### src/rtl/i3c_bus_monitor.sv
// I3C bus-condition monitor: registered SCL/SDA levels, edge pulses and
// setup/hold-qualified START, Repeated START and STOP detection.
module i3c_bus_monitor #(
  parameter int unsigned TimerW = 20
) (
  input  logic              clk_i,
  input  logic              rst_i,
  input  logic              enable_i,
  input  logic              scl_i,
  input  logic              sda_i,
  input  logic [TimerW-1:0] t_su_sta_i,
  input  logic [TimerW-1:0] t_hd_sta_i,
  input  logic [TimerW-1:0] t_su_sto_i,
  input  logic [TimerW-1:0] t_hd_sto_i,
  output logic              scl_high_o,
  output logic              scl_low_o,
  output logic              sda_high_o,
  output logic              sda_low_o,
  output logic              scl_posedge_o,
  output logic              scl_negedge_o,
  output logic              sda_posedge_o,
  output logic              sda_negedge_o,
  output logic              start_detected_o,
  output logic              stop_detected_o,
  output logic              bus_busy_o
);

  typedef enum logic [1:0] {
    StIdle      = 2'd0,
    StStartHold = 2'd1,
    StStopHold  = 2'd2
  } state_e;

  state_e            state_q, state_d;
  logic              scl_q, scl_prev, sda_q, sda_prev;
  logic [TimerW-1:0] scl_high_cnt_q, scl_high_cnt_d;
  logic [TimerW-1:0] hold_cnt_q, hold_cnt_d;
  logic [TimerW-1:0] hold_inc;
  logic [TimerW-1:0] sta_thr, sto_thr;
  logic              start_cond, stop_cond;
  logic              start_pulse, stop_pulse;
  logic              bus_busy_q;

  // Two sample stages per line; idle bus level is high.
  always_ff @(posedge clk_i) begin
    if (rst_i) begin
      scl_q    <= 1'b1;
      scl_prev <= 1'b1;
      sda_q    <= 1'b1;
      sda_prev <= 1'b1;
    end else begin
      scl_q    <= scl_i;
      scl_prev <= scl_q;
      sda_q    <= sda_i;
      sda_prev <= sda_q;
    end
  end

  assign scl_high_o    = scl_q;
  assign scl_low_o     = ~scl_q;
  assign sda_high_o    = sda_q;
  assign sda_low_o     = ~sda_q;
  assign scl_posedge_o = scl_q & ~scl_prev;
  assign scl_negedge_o = ~scl_q & scl_prev;
  assign sda_posedge_o = sda_q & ~sda_prev;
  assign sda_negedge_o = ~sda_q & sda_prev;

  // Counts SCL-high cycles preceding the current one, saturating.
  always_comb begin
    scl_high_cnt_d = '0;
    if (scl_high_o) begin
      scl_high_cnt_d = (scl_high_cnt_q == '1) ? scl_high_cnt_q
                                              : scl_high_cnt_q + TimerW'(1);
    end
  end

  always_ff @(posedge clk_i) begin
    if (rst_i) begin
      scl_high_cnt_q <= '0;
    end else begin
      scl_high_cnt_q <= scl_high_cnt_d;
    end
  end

  assign sta_thr  = (t_hd_sta_i == '0) ? TimerW'(1) : t_hd_sta_i;
  assign sto_thr  = (t_hd_sto_i == '0) ? TimerW'(1) : t_hd_sto_i;
  assign hold_inc = hold_cnt_q + TimerW'(1);

  assign start_cond = sda_negedge_o & scl_high_o & (scl_high_cnt_q >= t_su_sta_i);
  assign stop_cond  = sda_posedge_o & scl_high_o & (scl_high_cnt_q >= t_su_sto_i);

  // New qualifying edges take priority over the hold in progress, which gives
  // Repeated START and START-hold-to-STOP without an intervening idle cycle.
  always_comb begin
    state_d     = state_q;
    hold_cnt_d  = hold_cnt_q;
    start_pulse = 1'b0;
    stop_pulse  = 1'b0;
    if (!enable_i) begin
      state_d    = StIdle;
      hold_cnt_d = '0;
    end else if (start_cond) begin
      state_d    = StStartHold;
      hold_cnt_d = '0;
    end else if (stop_cond) begin
      state_d    = StStopHold;
      hold_cnt_d = '0;
    end else begin
      unique case (state_q)
        StStartHold: begin
          if (scl_low_o || sda_high_o) begin
            state_d    = StIdle;
            hold_cnt_d = '0;
          end else if (hold_inc >= sta_thr) begin
            start_pulse = 1'b1;
            state_d     = StIdle;
            hold_cnt_d  = '0;
          end else begin
            hold_cnt_d = hold_inc;
          end
        end
        StStopHold: begin
          if (scl_low_o || sda_low_o) begin
            state_d    = StIdle;
            hold_cnt_d = '0;
          end else if (hold_inc >= sto_thr) begin
            stop_pulse = 1'b1;
            state_d    = StIdle;
            hold_cnt_d = '0;
          end else begin
            hold_cnt_d = hold_inc;
          end
        end
        default: begin
          state_d    = StIdle;
          hold_cnt_d = '0;
        end
      endcase
    end
  end

  always_ff @(posedge clk_i) begin
    if (rst_i) begin
      state_q    <= StIdle;
      hold_cnt_q <= '0;
      bus_busy_q <= 1'b0;
    end else begin
      state_q    <= state_d;
      hold_cnt_q <= hold_cnt_d;
      if (start_pulse) begin
        bus_busy_q <= 1'b1;
      end else if (stop_pulse) begin
        bus_busy_q <= 1'b0;
      end
    end
  end

  assign start_detected_o = start_pulse;
  assign stop_detected_o  = stop_pulse;
  assign bus_busy_o       = bus_busy_q;

endmodule
### config.mk
export PLATFORM = ihp-sg13g2
export DESIGN_NAME = i3c_bus_monitor
export DESIGN_NICKNAME = d
export VERILOG_FILES = /design/src/rtl/i3c_bus_monitor.sv
export SDC_FILE = /design/constraint.sdc
export NUM_CORES = 1
export LEC_CHECK = 0
export BUFFER_PORTS_ARGS = -buffer_cell sg13g2_buf_4
export CORE_MARGIN = 24
export CORE_UTILIZATION = 54
export DETAILED_ROUTE_END_ITERATION = 10
export GPL_TIMING_DRIVEN = 0
export PLACE_DENSITY = 0.83
export REMOVE_ABC_BUFFERS = 1
export SYNTH_ARGS = -nofsm -noshare
export SYNTH_HDL_FRONTEND = slang
export SYNTH_SLANG_ARGS = --single-unit
### constraint.sdc
create_clock -name clk_i -period 2.5 [get_ports clk_i]
set_clock_uncertainty 0.2 [all_clocks]
set_input_delay 0.5 -clock clk_i [delete_from_list [all_inputs] [get_ports clk_i]]
set_output_delay 0.5 -clock clk_i [all_outputs]
set_load 0.005 [all_outputs]
==> results of run 1 <==
-- layout make-up --
type,count,area [um2]
clock buffer,9,131
tie,47,341
sequential,47,2310
timing repair buffer,222,2760
fill,801,4930
multi-input combinational,595,6100
inverter,59,321
clock inverter,1,5.44
-- stage by stage --
step                      hold WS [ps]  power, mW
after global routing               157       1.60
after floorplan                   79.8       1.11
after detailed placement           113       1.24
after global placement            96.8       1.23
after CTS                          127       1.54
final                              120       1.55
-- sequential cells by signal (all words and copies together), names as in the netlist --
| register | flops |
|---|---|
| bus_busy_o | 1 |
| hold_cnt_q | 20 |
| scl_high_cnt_q | 20 |
| scl_high_o | 1 |
| scl_prev | 1 |
| sda_high_o | 1 |
| sda_prev | 1 |
| state_q | 2 |
-- metal layers --
metal | track usage | vias up
Metal2 | 0.271 | 2882
Metal1 | - | 3107
Metal5 | 0 | -
Metal3 | 0.151 | 465
Metal4 | 0.0116 | 8
-- kinds of logic (layout without fill, tap and decap cells) --
kind of cell / after synthesis / after routing / share of synthesized area
compound gates: 212 / 212 / 0.235
xor+xnor: 40 / 40 / 0.0620
buf+inv: 124 / 291 / 0.115
flops: 47 / 47 / 0.246
mux: 4 / 4 / 0.00775
other cells: 1 / 47 / 0.000775
simple gates: 339 / 339 / 0.333
-- placed cells by master, fill, tap and decap left out, types with 31 or more instances in the layout --
| cell type | Yosys | layout |
|---|---|---|
| inv_1 | 59 | 60 |
| nor2_1 | 64 | 62 |
| o21ai_1 | 77 | 77 |
| tiehi | 1 | 47 |
| buf_1 | 41 | 82 |
| a21oi_1 | 66 | 59 |
| buf_4 | 5 | 114 |
| nand2_1 | 49 | 46 |
| nand2b_1 | 42 | 42 |
| dfrbpq_1 | 47 | 41 |
| nand3_1 | 31 | 31 |
-- critical path, delay by kind of cell, from the launching register on --
family	cells	cell delay, ps
and+or+nand+nor	5	820
buffers and inverters	6	550
AOI/OAI and AO/OA	3	380
DFF	1	220
xor gates and xnor gates	1	170
-- timing repair --
action,in CTS,in global routing
setup buffers,64,31
pin swaps,33,35
setup endpoints to repair,25,25
resized for setup,61,37
-- final timing paths --
kind                 start              end
min             bus_busy_o       bus_busy_o
max reg2reg  hold_cnt_q[5]   hold_cnt_q[15]
max          hold_cnt_q[1]  stop_detected_o
min reg2reg     bus_busy_o       bus_busy_o
-- power by group --
group          total (mW)  switching [mW]  internal [mW]
logic               0.222           0.109          0.113
clock network       0.307           0.173          0.134
registers            1.02         0.00481           1.01
==> results.cfg, run 1 <==
[outcome]
status = finished, violations left
violations = setup timing

[sta]
maxSlewViolCount = 0
max_freq_mhz = 324
layout_setup_ws_ps = -589
relSlewSlack = 0.824
period_needed_ps = 3090
post-route-period-util = 1.24
rsz0062_at_grt = true
finalSetupViolCount = 23
tightest_slew_ps = 442
timing.setup.tns_ps = -6050
hold_viol_final = 0
fanout_violations = 0

[place]
hpwl_um = 19000
dp_cells = 887
place.gp.congestion = 0.560
port_buffers = 95
placed_cell_area_um2 = 10600
dp_slack_ps = -1110

[finish]
synthToLayoutAreaGrowth_pct = 27.8
diodes = 0
fin_util = 0.708
stdcell_area_um2 = 12000
stdcell_count = 980
drive_gt1_frac = 0.198
nets = 1066

[critical_path]
max_stage_delay_ps = 250
arrival_ps = 2390
reg2reg_slack_ps = -280
path_cells = buf_8, and4_2, buf_8, buf_16, nand3_1, buf_4, nor4_2, xor2_1, o21ai_1, buf_4, nor3_2, a21oi_2, a221oi_1, and4_1, buf_8
crit_required_ps = 1800
crit_path_end_kind = output pin
crit_fanout = 5
cpMaxStageDelayCell = and4_1
criticalPathCategory = reg -> out
worstSetupStartpointType = flop
reg2reg_depth = 18
crit_path_frequent_cell = buf_8

[cts]
cts_root_buffer = buf_4
clk_pin_slew_worst_paths_ps = 40
cts_tree = done
clock_path_buffers = 2
clock-sinks = 47
cts_buffers = 9
htree_levels = 3
cts_hold_buffers = 0
clock_latency_ps = 240

[synth]
netlist.area_leader.share = 0.246
synth_common_cells = 77 x o21ai_1, 66 x a21oi_1, 64 x nor2_1
avgSynthCellArea_um2 = 12.2
synthCells = 767
syn_area_um2 = 9370
yosys_warnings = 1
yosysSeqAreaShare = 0.246
synthFlopType = dfrbpq_1
synth.most_common_cell = o21ai_1
yosys-top-cells-area = dfrbpq_1 25%, o21ai_1 7.5%, a21oi_1 6.4%
synth.distinct_cells = 35
synth-seq-cells = 47
synth_top_area_cell = dfrbpq_1

[grt]
track_usage = 0.105
grt_pass1_wl_um = 39100
grt_pass1_vias = 5883
grt_max_degree = 9
antenna_found_initial = 0
grt-ovfl-total = 0

[floorplan]
die_h_um = 180
die_w_um = 180
rows = 34
n_tap_cell = 0
num_io_pins = 96
core_um2 = 16900
start_util = 0.554
die_area_um2 = 32300

[route]
dr.pass1.iters = 5
wl_metal3_um = 10700
wl_metal2_um = 12400
drt_iter0_drc = 669
route.metal4.wl_um = 2790
final_antenna_net_count = 0
finalWirelength_um = 25900
dr_total_vias = 6462
highest_layer = Metal5
drc = 0
wl_per_cell_um = 26.5
viasPerCell = 6.59

[pwr]
p_leak_nw = 390
powerDensity_nw_per_um2 = 129
vdd_ir_drop_max_v = 0.00169

[flow_run]
maxCapViolCount = 0

[hold_path]
hold_class = reg -> reg
hold_depth = 2
(Power assumes the default switching activity.)
==> inputs of run 2 (changes only) <==
--- a/config.mk
+++ b/config.mk
@@ -8,9 +8,10 @@
 export BUFFER_PORTS_ARGS = -buffer_cell sg13g2_buf_4
 export CORE_MARGIN = 24
 export CORE_UTILIZATION = 54
+export CTS_BUF_LIST = sg13g2_buf_4
 export DETAILED_ROUTE_END_ITERATION = 10
 export GPL_TIMING_DRIVEN = 0
-export PLACE_DENSITY = 0.83
+export PLACE_DENSITY = 0.8
 export REMOVE_ABC_BUFFERS = 1
 export SYNTH_ARGS = -nofsm -noshare
 export SYNTH_HDL_FRONTEND = slang
==> results.cfg, run 2 (synthesis results as in run 1) <==
[outcome]
status = finished, violations left
violations = setup timing

[sta]
maxSlewViolCount = 0
hold_viol_final = 0
max_freq_mhz = 334
finalSetupViolCount = 22
tightest_slew_ps = 419
fanout_violations = 0
relSlewSlack = 0.833
rsz0062_at_grt = true
post-route-period-util = 1.20
period_needed_ps = 3000
layout_setup_ws_ps = -498

[grt]
grt-ovfl-total = 0
antenna_found_initial = 0
track_usage = 0.103
grt_pass1_vias = 5897
grt_pass1_wl_um = 38400
grt_max_degree = 9

[finish]
drive_gt1_frac = 0.192
diodes = 0
synthToLayoutAreaGrowth_pct = 27.0
reg_top3 = hold_cnt_q: 20 flops, scl_high_cnt_q: 20 flops, state_q: 2 flops
stdcell_area_um2 = 11900
final_cell_mix = 113 x buf_4, 95 x buf_1, 77 x o21ai_1, 62 x nor2_1, 60 x inv_1
mostFrequentLayoutCell = buf_4
fin_util = 0.704
nets = 1069

[pwr]
combinationalPowerShare = 0.142
powerDensity_nw_per_um2 = 129
switching_share = 0.182
p_switching_mw = 0.280
pwr-share-clk = 0.196
seq_power_share = 0.662
p_leak_nw = 390
internal-power_mw = 1.26
vdd_ir_drop_max_v = 0.00350

[route]
drc = 0
finalWirelength_um = 25400
route.metal4.wl_um = 2500
wl_metal2_um = 12200
wl_metal3_um = 10600
dr_total_vias = 6354
wl_per_cell_um = 25.8
final_antenna_net_count = 0
viasPerCell = 6.46
drt_iter0_drc = 415
dr.pass1.iters = 4

[cts]
cts_tree = done
clock-sinks = 47
cts_hold_buffers = 0
htree_levels = 3
clock_path_buffers = 2
clk_pin_slew_worst_paths_ps = 50
cts_buffers = 9
clock_latency_ps = 230
cts_root_buffer = buf_4

[floorplan]
n_tap_cell = 0
die_h_um = 180
die_w_um = 180
die_area_um2 = 32300
start_util = 0.554
core_um2 = 16900
rows = 34
num_io_pins = 96

[place]
hpwl_um = 18500
dp_slack_ps = -806
port_buffers = 95
placed_cell_area_um2 = 10600
place.gp.congestion = 0.534

[critical_path]
arrival_ps = 2300
crit_fanout = 6
crit_required_ps = 1800
worstSetupStartpointType = flop
crit_path_end_kind = output pin
criticalPathCategory = reg -> out

[flow_run]
maxCapViolCount = 0

[hold_path]
hold_class = reg -> reg
-- run 2: cell count changes in the layout (fill, tap and decap cells not counted), sizes merged --
| cell | before | now |
|---|---|---|
| buf | 231 | 234 |
-- run 2: path summary, 6_finish.rpt --
kind	from	to	slack [ps]	cells past startpoint
worst min-delay path	bus_busy_o	bus_busy_o	120	2
worst max register to register	hold_cnt_q[2]	hold_cnt_q[3]	-180	18
worst min register to register	bus_busy_o	bus_busy_o	120	2
worst max-delay path	hold_cnt_q[2]	start_detected_o	-500	14
-- run 2: final cells by class --
cell class	count	area, um2
Sequential cell	47	2320
Inverter	59	321
Fill cell	828	5010
Clock inverter	1	5.44
Clock buffer	9	131
Tie cell	47	341
Multi-Input combinational cell	595	6090
Timing Repair Buffer	225	2690
-- run 2: what timing repair did --
action,in CTS,in global routing
setup buffers,70,25
gates resized for setup,70,19
endpoints found under the setup margin,25,24
pin swaps,34,28
gates cloned,0,0
-- run 2: power groups by stage --
stage | logic (mW) | clock network, mW | registers (mW)
after floorplan | 0.0815 | 0 | 1.03
after global placement | 0.200 | 0 | 1.03
after detailed placement | 0.208 | 0 | 1.03
after CTS | 0.211 | 0.311 | 1.02
after global routing | 0.237 | 0.340 | 1.02
final | 0.219 | 0.302 | 1.02
-- run 2: per-layer routing --
layer	global-route usage	part of all wire
Metal4	0.00553	0.099
Metal5	0	0.0020
Metal2	0.268	0.48
Metal3	0.154	0.42
-- run 2: per-stage QoR --
stage               total power [mW]  TNS, ps  std cells  hold WS (ps)
finish                          1.54    -3490        983           116
global route                    1.59    -6780        983           138
CTS                             1.54     -961        963           131
detailed placement              1.24   -16650        887           116
global placement                1.23   -28540        843          90.5
floorplan                       1.11    -9040        748          79.8
-- run 2: critical path: stages (launching register included) --
cell      delay (ps)
dfrbpq_2         200
buf_8             70
and4_2           220
buf_8            100
nand3_1          120
buf_1            110
a221oi_1         210
nand3_1          150
a221oi_1         190
or2_1            140
a221oi_1          70
buf_2            110
o21ai_1          130
and3_1           160
buf_4             90
==> inputs of run 3 (changes only) <==
--- a/config.mk
+++ b/config.mk
@@ -6,13 +6,16 @@
 export NUM_CORES = 1
 export LEC_CHECK = 0
 export BUFFER_PORTS_ARGS = -buffer_cell sg13g2_buf_4
+export CELL_PAD_IN_SITES_DETAIL_PLACEMENT = 1
+export CELL_PAD_IN_SITES_GLOBAL_PLACEMENT = 1
 export CORE_MARGIN = 24
-export CORE_UTILIZATION = 54
+export CORE_UTILIZATION = 41
 export CTS_BUF_LIST = sg13g2_buf_4
 export DETAILED_ROUTE_END_ITERATION = 10
 export GPL_TIMING_DRIVEN = 0
-export PLACE_DENSITY = 0.8
+export PLACE_DENSITY_LB_ADDON = 0.1
 export REMOVE_ABC_BUFFERS = 1
 export SYNTH_ARGS = -nofsm -noshare
 export SYNTH_HDL_FRONTEND = slang
 export SYNTH_SLANG_ARGS = --single-unit
+export TNS_END_PERCENT = 20
==> constraint.sdc (replaced) <==
create_clock -name clk_i -period 2.5 [get_ports clk_i]
set_clock_uncertainty 0.2 [all_clocks]
set_input_delay 0.125 -clock clk_i [delete_from_list [all_inputs] [get_ports clk_i]]
set_output_delay 0.125 -clock clk_i [all_outputs]
set_load 0.005 [all_outputs]
==> results.cfg, run 3 (synthesis results as in run 1) <==
[flow_run]
maxCapViolCount = 0

[route]
dr.pass1.iters = 5
finalWirelength_um = 27300
final_antenna_net_count = 0
dr_total_vias = 6128
wl_per_cell_um = 28.2
viasPerCell = 6.34
drc = 0
drt_iter0_drc = 456

[critical_path]
crit_fanout = 8
worstSetupStartpointType = flop
reg2reg_depth = 21
arrival_ps = 2590
crit_path_end_kind = flop
criticalPathCategory = reg -> reg
crit_required_ps = 2410

[finish]
synthToLayoutAreaGrowth_pct = 26.6
mostFrequentLayoutCell = buf_4
diodes = 0
final_cell_mix = 118 x buf_4, 77 x o21ai_1, 62 x nor2_1, 60 x inv_1
stdcell_area_um2 = 11900
nets = 1053
reg_top3 = hold_cnt_q: 20 flops, scl_high_cnt_q: 20 flops, state_q: 2 flops
drive_gt1_frac = 0.201
fin_util = 0.534

[place]
place.gp.congestion = 0.530
port_buffers = 95
placed_cell_area_um2 = 10600
hpwl_um = 21200
dp_slack_ps = -1170

[sta]
finalSetupViolCount = 21
relSlewSlack = 0.826
post-route-period-util = 1.07
hold_viol_final = 0
maxSlewViolCount = 0
fanout_violations = 0
tightest_slew_ps = 437
period_needed_ps = 2680
layout_setup_ws_ps = -177
max_freq_mhz = 374
rsz0062_at_grt = true

[floorplan]
die_w_um = 199
die_h_um = 199
start_util = 0.422
core_um2 = 22200
rows = 39
die_area_um2 = 39700
n_tap_cell = 0
num_io_pins = 96

[cts]
cts_root_buffer = buf_4
cts_buffers = 9
clk_pin_slew_worst_paths_ps = 50
clock_latency_ps = 240
cts_tree = done
htree_levels = 3
clock_path_buffers = 2
clock-sinks = 47

[grt]
grt-ovfl-total = 0
track_usage = 0.0921
grt_max_degree = 9
grt_pass1_wl_um = 42500
antenna_found_initial = 0
grt_pass1_vias = 6270

[pwr]
vdd_ir_drop_max_v = 0.00286
powerDensity_nw_per_um2 = 131
p_leak_nw = 607
power_mw = 1.56

[outcome]
status = finished, violations left
violations = setup timing

[hold_path]
hold_depth = 2
hold_class = reg -> reg
[run 3: changes by cell type in the layout (fill, tap and decap cells not counted), sizes merged]
| cell | change |
|---|---|
| buf | -26 |
| dlygate4sd3 | +10 |
[run 3: power by group]
group	internal [mW]	switching, mW
clock	0.134	0.174
combinational	0.119	0.110
sequential	1.01	0.00478
total	1.27	0.288
[run 3: final timing paths]
check / startpoint / endpoint / slack [ps]
min: bus_busy_o / bus_busy_o / 100
max: hold_cnt_q[0] / hold_cnt_q[7] / -180
max reg2reg: hold_cnt_q[0] / hold_cnt_q[7] / -180
min reg2reg: bus_busy_o / bus_busy_o / 100
[run 3: stage by stage]
step / hold slack, ps / TNS (ps) / cells
floorplan: 10.6 / -8340 / 748
global placement: 87.8 / -31780 / 843
detailed placement: 95.4 / -23360 / 887
CTS: 87.4 / -590 / 961
global route: 110 / -5960 / 967
finish: 103 / -3030 / 967
[run 3: repair_timing]
action,CTS,global route
hold endpoints to repair,8,0
pin swaps,40,13
hold buffers,10,0
setup buffers,57,7
resized for setup,72,12
setup endpoints to repair,25,23
[run 3: critical path: stages (launching register included)]
cell and delay, ps:
dfrbpq_2 220, buf_8 80, and4_1 190, buf_8 100, nand3_1 110, buf_4 120, buf_1 70, nor4_2 110
buf_2 120, mux2_1 160, o21ai_1 90, buf_1 120, nor2_1 40, a21oi_1 70, a221oi_1 90, buf_2 120
buf_2 80, nand3b_1 110, buf_4 120, buf_16 80, buf_16 80, a21oi_2 50
[run 3: layout make-up]
| type | count | area, um2 |
|---|---|---|
| inverter | 59 | 321 |
| multi-input combinational | 595 | 6110 |
| sequential | 47 | 2310 |
| clock buffer | 9 | 131 |
| fill | 1669 | 10400 |
| timing repair buffer | 209 | 2650 |
| clock inverter | 1 | 5.44 |
| tie | 47 | 341 |
[run 3: per-layer routing]
metal	track usage	up-vias	routed length, um
Metal5	0	-	39
Metal4	0.00180	6	1300
Metal3	0.139	227	11600
Metal2	0.239	2818	14400
Metal1	-	3077	-
